[src/rtl/tx_core_pkg.sv]
`default_nettype none
// ============================================================================
//  Module      : tx_core_pkg
//  Description : Shared helpers for the serial transmitter core: counter
//                width sizing and serial line levels.
//  Revision    : 1.0 - initial release
// ============================================================================
package tx_core_pkg;

    // Counter width able to hold 0..n-1, never narrower than one bit.
    function automatic int cnt_width(input int n);
        return (n > 1) ? $clog2(n) : 1;
    endfunction

    localparam logic c_LINE_IDLE  = 1'b1;
    localparam logic c_LINE_START = 1'b0;
    localparam logic c_LINE_STOP  = 1'b1;

endpackage
`default_nettype wire

[src/rtl/tx_core.sv]
`default_nettype none
// ============================================================================
//  Module      : tx_core
//  Description : Oversampled serial transmitter. Sends start bit, WIDTH data
//                bits LSB first and a stop bit, each lasting SAMPLING_TICKS
//                baud_tick pulses. Line and busy flag are registered.
//  Revision    : 1.0 - initial release
// ============================================================================
module tx_core #(
    parameter int WIDTH          = 8,
    parameter int SAMPLING_TICKS = 16
) (
    input  logic             clk,
    input  logic             rst_n,
    input  logic [WIDTH-1:0] tx_data_in,
    input  logic             tx_start,
    input  logic             baud_tick,
    output logic             tx,
    output logic             tx_busy
);
    import tx_core_pkg::*;

    localparam int c_TICK_W = cnt_width(SAMPLING_TICKS);
    localparam int c_BIT_W  = cnt_width(WIDTH);

    localparam logic [c_TICK_W-1:0] c_TICK_LAST = c_TICK_W'(SAMPLING_TICKS - 1);
    localparam logic [c_BIT_W-1:0]  c_BIT_LAST  = c_BIT_W'(WIDTH - 1);

    localparam logic [1:0] c_ST_IDLE  = 2'd0;
    localparam logic [1:0] c_ST_START = 2'd1;
    localparam logic [1:0] c_ST_DATA  = 2'd2;
    localparam logic [1:0] c_ST_STOP  = 2'd3;

    typedef enum logic [1:0] {
        IDLE  = c_ST_IDLE,
        START = c_ST_START,
        DATA  = c_ST_DATA,
        STOP  = c_ST_STOP
    } state_t;

    state_t              r_state,    w_state_nxt;
    logic [WIDTH-1:0]    shift_reg,  w_shift_nxt;
    logic [c_TICK_W-1:0] r_tick_cnt, w_tick_nxt;
    logic [c_BIT_W-1:0]  r_bit_cnt,  w_bit_nxt;
    logic                r_tx,       w_tx_nxt;
    logic                r_busy,     w_busy_nxt;

    logic [WIDTH-1:0]    w_shifted;
    logic                w_tick_last;

    assign w_shifted   = shift_reg >> 1;
    assign w_tick_last = (r_tick_cnt == c_TICK_LAST);

    assign tx      = r_tx;
    assign tx_busy = r_busy;

    // State, datapath and output registers; reset clears everything at once.
    always_ff @(posedge clk or negedge rst_n) begin
        if (!rst_n) begin
            r_state    <= IDLE;
            shift_reg  <= '0;
            r_tick_cnt <= '0;
            r_bit_cnt  <= '0;
            r_tx       <= c_LINE_IDLE;
            r_busy     <= 1'b0;
        end else begin
            r_state    <= w_state_nxt;
            shift_reg  <= w_shift_nxt;
            r_tick_cnt <= w_tick_nxt;
            r_bit_cnt  <= w_bit_nxt;
            r_tx       <= w_tx_nxt;
            r_busy     <= w_busy_nxt;
        end
    end

    // Next-state logic; the line value is computed one edge early so tx
    // changes on the same edge as the state it belongs to.
    always_comb begin
        w_state_nxt = r_state;
        w_shift_nxt = shift_reg;
        w_tick_nxt  = r_tick_cnt;
        w_bit_nxt   = r_bit_cnt;
        w_tx_nxt    = r_tx;
        w_busy_nxt  = r_busy;

        case (r_state)
            IDLE: begin
                w_tx_nxt   = c_LINE_IDLE;
                w_busy_nxt = 1'b0;
                if (tx_start) begin
                    w_shift_nxt = tx_data_in;
                    w_tick_nxt  = '0;
                    w_bit_nxt   = '0;
                    w_state_nxt = START;
                    w_tx_nxt    = c_LINE_START;
                    w_busy_nxt  = 1'b1;
                end
            end

            START: begin
                if (baud_tick) begin
                    if (w_tick_last) begin
                        w_tick_nxt  = '0;
                        w_state_nxt = DATA;
                        w_tx_nxt    = shift_reg[0];
                    end else begin
                        w_tick_nxt = r_tick_cnt + 1'b1;
                    end
                end
            end

            DATA: begin
                if (baud_tick) begin
                    if (w_tick_last) begin
                        w_tick_nxt  = '0;
                        w_shift_nxt = w_shifted;
                        if (r_bit_cnt == c_BIT_LAST) begin
                            // Bit counter parks at its terminal value.
                            w_state_nxt = STOP;
                            w_tx_nxt    = c_LINE_STOP;
                        end else begin
                            w_bit_nxt = r_bit_cnt + 1'b1;
                            w_tx_nxt  = w_shifted[0];
                        end
                    end else begin
                        w_tick_nxt = r_tick_cnt + 1'b1;
                    end
                end
            end

            STOP: begin
                if (baud_tick) begin
                    if (w_tick_last) begin
                        w_tick_nxt  = '0;
                        w_state_nxt = IDLE;
                        w_tx_nxt    = c_LINE_IDLE;
                        w_busy_nxt  = 1'b0;
                    end else begin
                        w_tick_nxt = r_tick_cnt + 1'b1;
                    end
                end
            end

            default: begin
                w_state_nxt = IDLE;
                w_tx_nxt    = c_LINE_IDLE;
                w_busy_nxt  = 1'b0;
            end
        endcase
    end

endmodule
`default_nettype wire

[config.mk]
export PLATFORM = ihp-sg13g2
export DESIGN_NAME = tx_core
export DESIGN_NICKNAME = d
export VERILOG_FILES = /design/src/rtl/tx_core_pkg.sv /design/src/rtl/tx_core.sv
export SDC_FILE = /design/constraint.sdc
export NUM_CORES = 1
export LEC_CHECK = 0
export ABC_AREA = 1
export BUFFER_PORTS_ARGS = -buffer_cell sg13g2_buf_2
export CORE_MARGIN = 20
export CORE_UTILIZATION = 45
export DETAILED_ROUTE_END_ITERATION = 6
export PLACE_DENSITY = 0.66
export RECOVER_POWER = 25
export SYNTH_ARGS = -nofsm -noshare
export SYNTH_HDL_FRONTEND = slang
export SYNTH_SLANG_ARGS = --single-unit
[constraint.sdc]
create_clock -name clk -period 2 [get_ports clk]
set_input_delay 0 -clock clk [delete_from_list [all_inputs] [get_ports clk]]
set_output_delay 0 -clock clk [all_outputs]
set_load 0.005 [all_outputs]
-- Yosys cells after proc, flatten, opt, wreduce, memory -nomap -nowiden
Cells that the tools add are included.
- bits in registers: 19
- bits of input ports: 12
- output and inout port bits: 2
- logic and storage cells: 68
- $add $sub $neg: 2
- equal/unequal tests: 15
- multiplexer cells: 35
- reductions and logical operators: 10
- operators with widths (kind ; number):
    8-bit two-way mux ; 3
    2-bit != test (second input constant) ; 9
    2-bit two-way mux ; 8
    8-bit one-hot mux with 2 select lines ; 1
    3-bit two-way mux ; 4
    4-bit two-way mux ; 3
    1-bit two-way mux ; 11
    2-bit one-hot mux with 4 select lines ; 1
    4-bit one-hot mux with 2 select lines ; 1
    8-bit AND reduction ; 1
    3-bit one-hot mux with 2 select lines ; 1
    6-bit AND reduction ; 1
    5-bit AND reduction ; 1
    4-bit by 1-bit adder with 4-bit output (second input constant) ; 1
    2-bit equality test (second input constant) ; 2
    4-bit equality test (second input constant) ; 1
    1-bit one-hot mux with 4 select lines ; 1
    4-bit AND reduction ; 1
    2-bit nonzero test ; 2
    3-bit by 1-bit adder with 3-bit output (second input constant) ; 1
    3-bit equality test (second input constant) ; 1
    3-bit AND reduction ; 1
    3-bit OR reduction ; 1
    2-bit by 1-bit equality test with 1-bit output (second input constant) ; 1
    other kinds (4) ; 4

-- Logic depth before layout (Yosys ltp)
Gate-level depths: netlist of run 1.
- depth after elaboration: 5
- gate-level depth with buffers: 8
- mapped depth without buffers: 8

-- Worst setup path before layout of run 1
OpenSTA, ideal clock, no wires.
- path type: reg-to-reg
- start: register r_state[1]
- end: register shift_reg[1]
- library setup time: 0.127 ns
- arrival time: 0.740 ns
- slack: 1.134 ns
- stages on the path, launching flop included: 8
- buffers on the path: 1
- cells stage by stage: dfrbpq_1 > nand2_2 > nor2_2 > nand2_2 > nand2_2 > buf_8 > nand2_2 > o21ai_1
- word-level cells in the longest chain between the ends: 3
- elaborated cells between the ends (all ways): 8
- classes of those cells: eq/ne: 4; mux: 1; reduce/logical: 3
- ends and longest elaborated chain (what ; RTL line ; source):
    start: declaration ; tx_core.sv:41 ; state_t r_state, w_state_nxt;
    start signal: assignment ; tx_core.sv:67 ; r_state <= w_state_nxt;
    2-bit equality test or 2-bit logical NOT (tied branches) ; tx_core.sv:86 ; case (r_state)
    2-bit != test (no source line) or 2-bit nonzero test (tied branches) ; -- ;
    4-bit AND reduction (no source line) ; -- ;
    end signal: assignment ; tx_core.sv:68 ; shift_reg <= w_shift_nxt;
    end: declaration ; tx_core.sv:42 ; logic [WIDTH-1:0] shift_reg, w_shift_nxt;
Parallel ways exist; a longest one is shown, timed or not.
A chain may end at the register's enable or synchronous reset.

-- Final worst setup path of run 1
- start: register r_state[0]
- end: register shift_reg[4]
The elaborated chain is that of the path after synthesis.

==> qor.txt, run 1 <==
Initial core utilization -> 0.482
Mean Syn Cell Area -> 14.2 um^2
Postcts setup bufs -> 0
DIE WIDTH -> 105 um
Final number of max-transition violations -> 0
Ratio of cells with drive above 1 in the final layout -> 0.191
Area contributors post-synth -> dfrbpq_1 (50%), nand2_1 (14%), o21ai_1 (8.2%)
Crit end category -> flip-flop
Multi-input logic area -> 800 um^2
TAP cells -> 0
Vias -> 870
Most common cell after layout, fill and taps aside -> nand2_1
Largest area contributor in the netlist -> dfrbpq_1
Largest net degree at the start of global routing -> 9
Leakage -> 117 nW
# port buffers -> 13
Unrepaired setup endpoints after global routing -> false
Worst slew pin tran -> 222 ps
Number of antenna diodes -> 0
Drt first pass iters -> 4
Max incr delay on CP -> 250 ps
Avg WL per Cell -> 18.6 um
Worst Setup Start Kind -> flip-flop
Clock Sinks -> 19
H-tree levels -> 2
Core area -> 0.00389 mm^2
Yosys reg bits -> 19
Die Area -> 0.0109 mm^2
Post-route clock skew -> 9.97 ps
Max Freq -> 0.810 GHz
Drt via density -> 5.54
YS warnings -> 1
Crit path time final -> 1230 ps
First-pass GRT wire length -> 4780 um
1st-iter DRT viols -> 34
Cells after Synth -> 132
WP data arrival -> 1300 ps
Post-Place Cell Area -> 0.00200 mm^2
Number of fill cells in the layout -> 249
GRT Resource Usage Total -> 0.0410
Most frequent cells in the layout -> nand2_1 (35), dfrbpq_1 (19), inv_1 (17), o21ai_1 (17), buf_2 (17)
Post-route setup TNS -> 0 ps
Final WL -> 2920 um
Setup CP Type -> flip-flop to flip-flop
Num ports -> 14
Vias in the first global route -> 873
Number of CTS-inserted buffers -> 5
Max-fanout violation count -> 0
Register area share after synthesis -> 0.497
Slew HR -> 0.911
CP max stage cell -> dfrbpq_1
Nets -> 170
Cell area after synthesis -> 0.00187 mm^2
Yosys top cell area share -> 0.497
Clk buf depth -> 2
Row cnt -> 16
Syn Nets -> 144
Crit-path max FO -> 8
Worst Hold Class -> primary input to flip-flop
GPL Wtd Cong -> 0.492
Antenna viol nets, final -> 0
Gr ovfl total -> 0
Worst skew pair latency -> 190 ps
Max-Cap Viols -> 0
CP Cell Sequence -> nor2_1 -> nand2_2 -> nand2_2 -> buf_1 -> buf_1 -> nand2_1 -> o21ai_1
Die height -> 105 um
Clock transition at the registers of the reported paths -> 60 ps
Initial antenna violation count -> 0
Status -> finished, final reports clean
Post-Layout Inst Area -> 0.00208 mm^2
Final Hold Fails -> 0
P per Cell Area -> 660 mW/mm^2
Worst Path Required -> 2060 ps
Number of flip-flops in the largest register -> 8
Remaining DRCs -> 0
Worst vdd ir -> 7710 uV
P&R area growth vs syn -> 10.9%
Distinct cells, synth -> 20
Clock Root Buffer -> buf_2
Final setup fails -> 0
Post-DP HPWL -> 2330 um
Fin crit share -> 0.617
Seq. cell area -> 931 um^2
TritonCTS clock tree -> built
[report_power, final]
part	internal [mW]	switching, mW	total [mW]
registers	0.746	0.0589	0.805
logic	0.172	0.264	0.436
clock network	0.0512	0.0809	0.132
[cells in the mapped netlist]
cell      count
inv_2         1
buf_8         1
nand3b_1      1
xnor2_1       1
nor3_1        3
a21oi_1       6
nor2b_1       2
a21oi_2       1
nand2_2       7
nor2_1       10
inv_4         1
buf_4         1
nand2_1      35
o21ai_1      17
inv_1        16
nor3_2        1
nor2_2        2
nand2b_1      2
dfrbpq_1     19
nand3_1       5
[final cells by class]
class                           count  area share
Sequential cell                    19       0.448
Multi-Input combinational cell     93       0.385
Timing Repair Buffer               21      0.0925
Inverter                           18      0.0506
Clock buffer                        5      0.0218
Clock inverter                      1     0.00262
[metal layers]
metal	share of wire	vias to the layer above	track usage	routed length (um)
Metal2	0.50	375	0.100	1460
Metal3	0.47	12	0.0676	1380
Metal5	0	-	0	0
Metal4	0.025	0	0	72
Metal1	-	483	-	-
[critical path, delay by kind of cell (launching register included)]
family | cells | cell delay, ps
simple gates | 4 | 460
compound gates | 1 | 60
flops | 1 | 250
buf+inv | 2 | 350
[stage by stage]
stage | power [mW] | utilization | worst slack [ps] | hold slack, ps | cells
after CTS | 1.38 | 0.531 | 761 | 4.27 | 156
final | 1.37 | 0.535 | 765 | 20.4 | 157
after global routing | 1.47 | 0.535 | 637 | 10.1 | 157
after detailed placement | 1.25 | 0.514 | 793 | 180 | 149
after floorplan | 1.15 | - | 1130 | 97.0 | 132
after global placement | 1.24 | 0.514 | 841 | 181 | 149
[what timing repair did]
item                                    CTS  global route
endpoints found under the setup margin    0             0
gates resized for setup                   0             0
endpoints found under the hold margin     1             1
hold buffers                              1             1
[final timing paths]
kind | slack [ps] | from | endpoint | depth (start not counted)
worst max-delay path | 770 | r_state[0]$_DFFE_PN0P_ | shift_reg[4]$_DFFE_PN0P_ | 7
min in group asynchronous | 110 | rst_n | shift_reg[3]$_DFFE_PN0P_ | 1
worst min register to register | 300 | tx_busy$_DFFE_PN0P_ | tx_busy$_DFFE_PN0P_ | 2
max in group asynchronous | 1600 | rst_n | r_tick_cnt[1]$_DFFE_PN0P_ | 2
worst min-delay path | 20 | tx_data_in[0] | shift_reg[0]$_DFFE_PN0P_ | 3
worst max register to register | 770 | r_state[0]$_DFFE_PN0P_ | shift_reg[4]$_DFFE_PN0P_ | 7
[cell families (layout without fill, tap and decap cells)]
| family | after synthesis | in the layout | share of synthesized area |
|---|---|---|---|
| and+or+nand+nor | 68 | 68 | 0.300 |
| xor gates and xnor gates | 1 | 1 | 0.00774 |
| buffers and inverters | 20 | 45 | 0.0765 |
| DFF | 19 | 19 | 0.497 |
| AOI/OAI and AO/OA | 24 | 24 | 0.119 |
No activity file was read; power rests on OpenSTA's default activity.
==> run 2: changes to the inputs <==
==> constraint.sdc (replaced) <==
create_clock -name clk -period 1.3 [get_ports clk]
set_input_delay 0 -clock clk [delete_from_list [all_inputs] [get_ports clk]]
set_output_delay 0 -clock clk [all_outputs]
set_load 0.005 [all_outputs]
==> run 2 against run 1 <==
Effect of this change: total power is 54% higher; critical path depth increased by 1; first-iteration DRC count fell by 15%.
==> qor.txt, run 2 (synthesis results as in run 1) <==
Clock Root Buffer -> buf_2 (unchanged)
Setup CP Type -> flip-flop to flip-flop (unchanged)
Num ports -> 14 (unchanged)
Unrepaired setup endpoints after global routing -> false (unchanged)
Final WL -> 2890 um (was 2920 um)
Post-Place Cell Area -> 0.00200 mm^2 (unchanged)
Worst hold slack -> 23.9 ps (was 20.4 ps)
P&R area growth vs syn -> 10.9% (unchanged)
Post-route setup TNS -> 0 ps (unchanged)
Worst Reg-to-Reg Cells -> 8 (was 7)
Number of CTS-inserted buffers -> 5 (unchanged)
Min-delay src -> tx_data_in[0] (unchanged)
Worst setup margin -> 240 ps (was 765 ps)
Final setup fails -> 0 (unchanged)
Leakage -> 121 nW (was 117 nW)
Drt via density -> 5.59 (was 5.54)
Worst slew pin tran -> 214 ps (was 222 ps)
H-tree levels -> 2 (unchanged)
Reg2reg setup slack -> 240 ps (was 770 ps)
Post-route clock skew -> 7.04 ps (was 9.97 ps)
TAP cells -> 0 (unchanged)
Int Pwr -> 1.49 mW (was 0.969 mW)
Logic pwr share -> 0.319 (was 0.317)
Row cnt -> 16 (unchanged)
Post-layout util -> 0.535 (unchanged)
Remaining DRCs -> 0 (unchanged)
Worst Setup Start Kind -> flip-flop (unchanged)
Initial core utilization -> 0.482 (unchanged)
Gr ovfl total -> 0 (unchanged)
RR Endpoint -> r_bit_cnt[2]$_DFFE_PN0P_ (was shift_reg[4]$_DFFE_PN0P_)
Clock transition at the registers of the reported paths -> 60 ps (about the same)
Worst vdd ir -> 13,200 uV (was 7710 uV)
Most frequent cells in the layout -> nand2_1 (35), dfrbpq_1 (19), inv_1 (17), o21ai_1 (17), buf_2 (17) (unchanged)
WP data arrival -> 1140 ps (was 1300 ps)
Postcts setup bufs -> 0 (unchanged)
Nets -> 170 (unchanged)
Max-Cap Viols -> 0 (unchanged)
Largest net degree at the start of global routing -> 9 (unchanged)
Placement Setup Slack -> 260 ps (was 793 ps)
Slew HR -> 0.914 (was 0.911)
# port buffers -> 13 (unchanged)
Most common cell after layout, fill and taps aside -> nand2_1 (unchanged)
Antenna viol nets, final -> 0 (unchanged)
Worst Hold Class -> primary input to flip-flop (unchanged)
Post-Layout Inst Area -> 0.00208 mm^2 (unchanged)
Max Freq -> 0.944 GHz (was 0.810 GHz)
Die Area -> 0.0109 mm^2 (unchanged)
Fin crit share -> 0.815 (was 0.617)
Clock Sinks -> 19 (unchanged)
DIE WIDTH -> 105 um (unchanged)
1st-iter DRT viols -> 29 (was 34)
Crit path time final -> 1060 ps (was 1230 ps)
P per Cell Area -> 1020 mW/mm^2 (was 660 mW/mm^2)
GPL Wtd Cong -> 0.490 (was 0.492)
Worst Path Required -> 1380 ps (was 2060 ps)
TritonCTS clock tree -> built (unchanged)
WHS Endpoint -> shift_reg[0]$_DFFE_PN0P_ (unchanged)
Die height -> 105 um (unchanged)
Ratio of cells with drive above 1 in the final layout -> 0.191 (unchanged)
CTS resizes -> 0 (unchanged)
Post-DP HPWL -> 2260 um (was 2330 um)
Clk pwr share -> 0.094 (was 0.096)
Final number of max-transition violations -> 0 (unchanged)
GRT Resource Usage Total -> 0.0434 (was 0.0410)
Clk buf depth -> 2 (unchanged)
Final Hold Fails -> 0 (unchanged)
Max-fanout violation count -> 0 (unchanged)
Number of flip-flops in the largest register -> 8 (unchanged)
Worst skew pair latency -> 190 ps (about the same)
Psw -> 0.621 mW (was 0.403 mW)
Vias -> 877 (was 870)
Number of antenna diodes -> 0 (unchanged)
Crit-path max FO -> 8 (unchanged)
Drt first pass iters -> 4 (unchanged)
Avg WL per Cell -> 18.4 um (was 18.6 um)
Vias in the first global route -> 888 (was 873)
Status -> finished, final reports clean (unchanged)
Crit Reg-Reg Startpoint -> r_state[1]$_DFFE_PN0P_ (was r_state[0]$_DFFE_PN0P_)
Seq pwr share -> 0.587 (was 0.586)
Initial antenna violation count -> 0 (unchanged)
Sw Share -> 0.294 (about the same)
Crit end category -> flip-flop (unchanged)
Core area -> 0.00389 mm^2 (unchanged)
First-pass GRT wire length -> 4970 um (was 4780 um)
Hold path depth -> 3 (unchanged)
-- run 2: worst max-delay path, cell delays in order (launching register included) --
cell,delay [ps]
dfrbpq_1,260
nand2_2,140
nor2_2,80
nand2_2,60
nand2_2,80
buf_1,150
nand2_2,80
nand2_1,40
nand2_1,50
-- run 2: cell type report --
class | count | area (um^2)
clock inverter | 1 | 5.44
clock buffer | 5 | 45.4
multi-input combinational | 93 | 800
sequential | 19 | 931
fill | 239 | 1810
timing repair buffer | 21 | 192
inverter | 18 | 105
-- run 2: timing repair --
item,4_1_cts,5_1_grt
hold endpoints to repair,2,0
endpoints found under the setup margin,0,0
hold buffers,2,0
-- run 2: worst max path at each step --
stage / startpoint / to / slack (ps) / cells after the start
2_1_floorplan: r_state[1]$_DFFE_PN0P_ / shift_reg[1]$_DFFE_PN0P_ / 430 / 7
3_3_place_gp: r_state[0]$_DFFE_PN0P_ / shift_reg[2]$_DFFE_PN0P_ / 270 / 6
3_5_place_dp: r_state[1]$_DFFE_PN0P_ / shift_reg[2]$_DFFE_PN0P_ / 260 / 7
5_1_grt: r_state[1]$_DFFE_PN0P_ / r_bit_cnt[2]$_DFFE_PN0P_ / 120 / 8
6_report: r_state[1]$_DFFE_PN0P_ / r_bit_cnt[2]$_DFFE_PN0P_ / 240 / 8
4_1_cts: r_state[0]$_DFFE_PN0P_ / shift_reg[2]$_DFFE_PN0P_ / 240 / 8
-- run 2: per-stage QoR --
| step | total power [mW] | instances |
|---|---|---|
| final | 2.11 | 157 |
| after detailed placement | 1.92 | 149 |
| after global routing | 2.27 | 157 |
| after CTS | 2.13 | 157 |
| after global placement | 1.91 | 149 |
| after floorplan | 1.77 | 132 |
-- run 2: metal layers --
metal   vias to the layer above  GRT usage  wire, um
Metal3                       18     0.0697      1420
Metal4                        0          0        97
Metal2                      379      0.109      1380
Metal5                        -          0         0
Metal1                      480          -         -
-- run 2: power groups by stage --
| stage | combinational (mW) | sequential, mW | clock (mW) |
|---|---|---|---|
| global route | 0.773 | 1.26 | 0.233 |
| finish | 0.674 | 1.24 | 0.198 |
| CTS | 0.679 | 1.24 | 0.208 |
| global placement | 0.659 | 1.25 | 0 |
| floorplan | 0.537 | 1.23 | 0 |
| detailed placement | 0.670 | 1.26 | 0 |
==> run 3: changes to the inputs <==
==> constraint.sdc (replaced) <==
create_clock -name clk -period 1 [get_ports clk]
set_input_delay 0 -clock clk [delete_from_list [all_inputs] [get_ports clk]]
set_output_delay 0 -clock clk [all_outputs]
set_load 0.005 [all_outputs]
==> run 3 against run 2 <==
Effect of this change: non-clock buffer count is 8 higher; final area is 4.9% higher; sequential cell count stayed put; utilization is 2.6 points higher; sequential power is 31% higher; register-to-register slack worse by 190 ps; total power is 36% higher; hold slack worse by 8.9 ps; combinational power is 48% higher; critical path depth is 1 lower; global-route usage is 0.16 points higher; largest cell class unchanged; highest routed layer unchanged.
==> qor.txt, run 3 (synthesis results as in run 1) <==
Nets -> 178 (was 170)
Psw -> 0.839 mW (was 0.621 mW)
Final WL -> 3070 um (was 2890 um)
TAP cells -> 0 (unchanged)
Num ports -> 14 (unchanged)
Worst slew pin tran -> 184 ps (was 214 ps)
Final Non-Filler Cells -> 165 (was 157)
Post-route clock skew -> 8.19 ps (was 7.04 ps)
Crit-path max FO -> 4 (was 8)
P per Cell Area -> 1320 mW/mm^2 (was 1020 mW/mm^2)
Initial core utilization -> 0.482 (unchanged)
1st-iter DRT viols -> 61 (was 29)
H-tree levels -> 2 (unchanged)
Ratio of cells with drive above 1 in the final layout -> 0.255 (was 0.191)
Post-route setup TNS -> 0 ps (unchanged)
Row cnt -> 16 (unchanged)
Gr ovfl total -> 0 (unchanged)
DIE WIDTH -> 105 um (unchanged)
Number of fill cells in the layout -> 239 (unchanged)
Slew HR -> 0.927 (was 0.914)
WL Metal4 -> 86 um (was 97 um)
Final setup fails -> 0 (unchanged)
Clock Sinks -> 19 (unchanged)
First-pass GRT wire length -> 5340 um (was 4970 um)
P&R area growth vs syn -> 16.4% (was 10.9%)
Max-Cap Viols -> 0 (unchanged)
Drt via density -> 5.45 (was 5.59)
Crit path time final -> 946 ps (was 1060 ps)
Setup CP Type -> flip-flop to flip-flop (unchanged)
Clock Root Buffer -> buf_2 (unchanged)
Antenna viol nets, final -> 0 (unchanged)
Post-DP HPWL -> 2490 um (was 2260 um)
Worst Setup Start Kind -> flip-flop (unchanged)
TritonCTS clock tree -> built (unchanged)
Max Freq -> 1.06 GHz (was 0.944 GHz)
GRT Resource Usage Total -> 0.0450 (was 0.0434)
Worst hold slack -> 15.1 ps (was 23.9 ps)
Drt first pass iters -> 4 (unchanged)
Placed cell count -> 154 (was 149)
Clock transition at the registers of the reported paths -> 60 ps (about the same)
Leakage -> 115 nW (was 121 nW)
Fin crit share -> 0.946 (was 0.815)
Die height -> 105 um (unchanged)
Vias in the first global route -> 925 (was 888)
Worst Path Required -> 1060 ps (was 1380 ps)
Most common cell after layout, fill and taps aside -> nand2_1 (unchanged)
Number of antenna diodes -> 0 (unchanged)
Top Layer Used -> Metal4 (unchanged)
Most frequent cells in the layout -> nand2_1 (34), buf_2 (19), o21ai_1 (17), inv_1 (16), dfrbpq_1 (16) (was nand2_1 (35), dfrbpq_1 (19), inv_1 (17), o21ai_1 (17), buf_2 (17))
Worst Hold Class -> primary input to flip-flop (unchanged)
Sw Share -> 0.291 (was 0.294)
Status -> finished, final reports clean (unchanged)
Worst skew pair latency -> 190 ps (about the same)
GPL Wtd Cong -> 0.495 (was 0.490)
Clk buf depth -> 2 (unchanged)
Routed Metal3 length -> 1400 um (was 1420 um)
Number of CTS-inserted buffers -> 5 (unchanged)
Remaining DRCs -> 0 (unchanged)
Number of flip-flops in the largest register -> 8 (unchanged)
Crit end category -> flip-flop (unchanged)
Final Hold Fails -> 0 (unchanged)
Avg WL per Cell -> 18.6 um (was 18.4 um)
Largest net degree at the start of global routing -> 9 (unchanged)
Core area -> 0.00389 mm^2 (unchanged)
Clk pwr share -> 0.088 (was 0.094)
# port buffers -> 13 (unchanged)
Initial antenna violation count -> 0 (unchanged)
Logic pwr share -> 0.348 (was 0.319)
Vias -> 900 (was 877)
Max-fanout violation count -> 0 (unchanged)
WL Metal2 -> 1580 um (was 1380 um)
Seq pwr share -> 0.564 (was 0.587)
Int Pwr -> 2.04 mW (was 1.49 mW)
Final number of max-transition violations -> 0 (unchanged)
Die Area -> 0.0109 mm^2 (unchanged)
Worst vdd ir -> 15,500 uV (was 13,200 uV)
WP data arrival -> 1010 ps (was 1140 ps)
[run 3: changes by cell type in the layout (fill, tap and decap cells not counted), moves of 2 or more]
| cell | previous run | this run |
|---|---|---|
| nor2_2 | 2 | 4 |
| buf_4 | 0 | 2 |
| buf_1 | 7 | 11 |
| dfrbpq_1 | 19 | 16 |
| dfrbpq_2 | 0 | 3 |
| nor2_1 | 10 | 8 |
| buf_2 | 17 | 19 |
[run 3: metal layers]
| layer | vias to the layer above | track usage |
|---|---|---|
| Metal1 | 498 | - |
| Metal3 | 16 | 0.0723 |
| Metal2 | 386 | 0.113 |
| Metal4 | 0 | 0 |
| Metal5 | - | 0 |
[run 3: critical path, cell delays in order, from the launching register on]
cell and delay, ps:
dfrbpq_1 210, nand2_1 90, buf_1 100, nor2_1 120, nand2_2 80, a21oi_2 110
nand2_1 70, o21ai_1 50
[run 3: repair_timing]
action | in CTS | in global routing
pin swaps | 0 | 1
endpoints found under the hold margin | 1 | 0
setup buffers | 0 | 4
hold buffers | 1 | 0
gates resized for setup | 1 | 8
endpoints found under the setup margin | 1 | 13
[run 3: final cells by class]
type / instances / area, um^2 / area share
Clock inverter: 1 / 5.44 / 0.00250
Clock buffer: 5 / 45.4 / 0.0208
Timing Repair Buffer: 29 / 276 / 0.126
Inverter: 18 / 107 / 0.0491
Multi-Input combinational cell: 93 / 811 / 0.372
Sequential cell: 19 / 936 / 0.429
[run 3: path summary, 6_finish.rpt]
path | slack [ps] | cells past startpoint | startpoint | to
worst min register to register | 290 | 2 | tx_busy$_DFFE_PN0P_ | tx_busy$_DFFE_PN0P_
worst min-delay path | 20 | 3 | tx_start | tx_busy$_DFFE_PN0P_
min in group asynchronous | 120 | 1 | rst_n | r_state[0]$_DFFE_PN0P_
max in group asynchronous | 630 | 2 | rst_n | r_bit_cnt[1]$_DFFE_PN0P_
worst max-delay path | 50 | 7 | r_tick_cnt[0]$_DFFE_PN0P_ | r_state[0]$_DFFE_PN0P_
worst max register to register | 50 | 7 | r_tick_cnt[0]$_DFFE_PN0P_ | r_state[0]$_DFFE_PN0P_
[run 3: per-stage QoR]
step	total power, mW	utilization	instance area (um^2)	setup WS [ps]
finish	2.88	0.561	2180	53.6
global route	3.09	0.561	2180	-8.77
CTS	2.84	0.547	2130	9.34
detailed placement	2.58	0.528	2060	14.6
global placement	2.53	0.528	2060	62.0
floorplan	2.30	-	1870	134
[run 3: power groups by stage]
stage	sequential [mW]	clock [mW]	combinational [mW]
global placement	1.62	0	0.905
CTS	1.62	0.269	0.951
floorplan	1.60	0	0.698
detailed placement	1.63	0	0.943
finish	1.63	0.254	1.00
global route	1.65	0.296	1.15
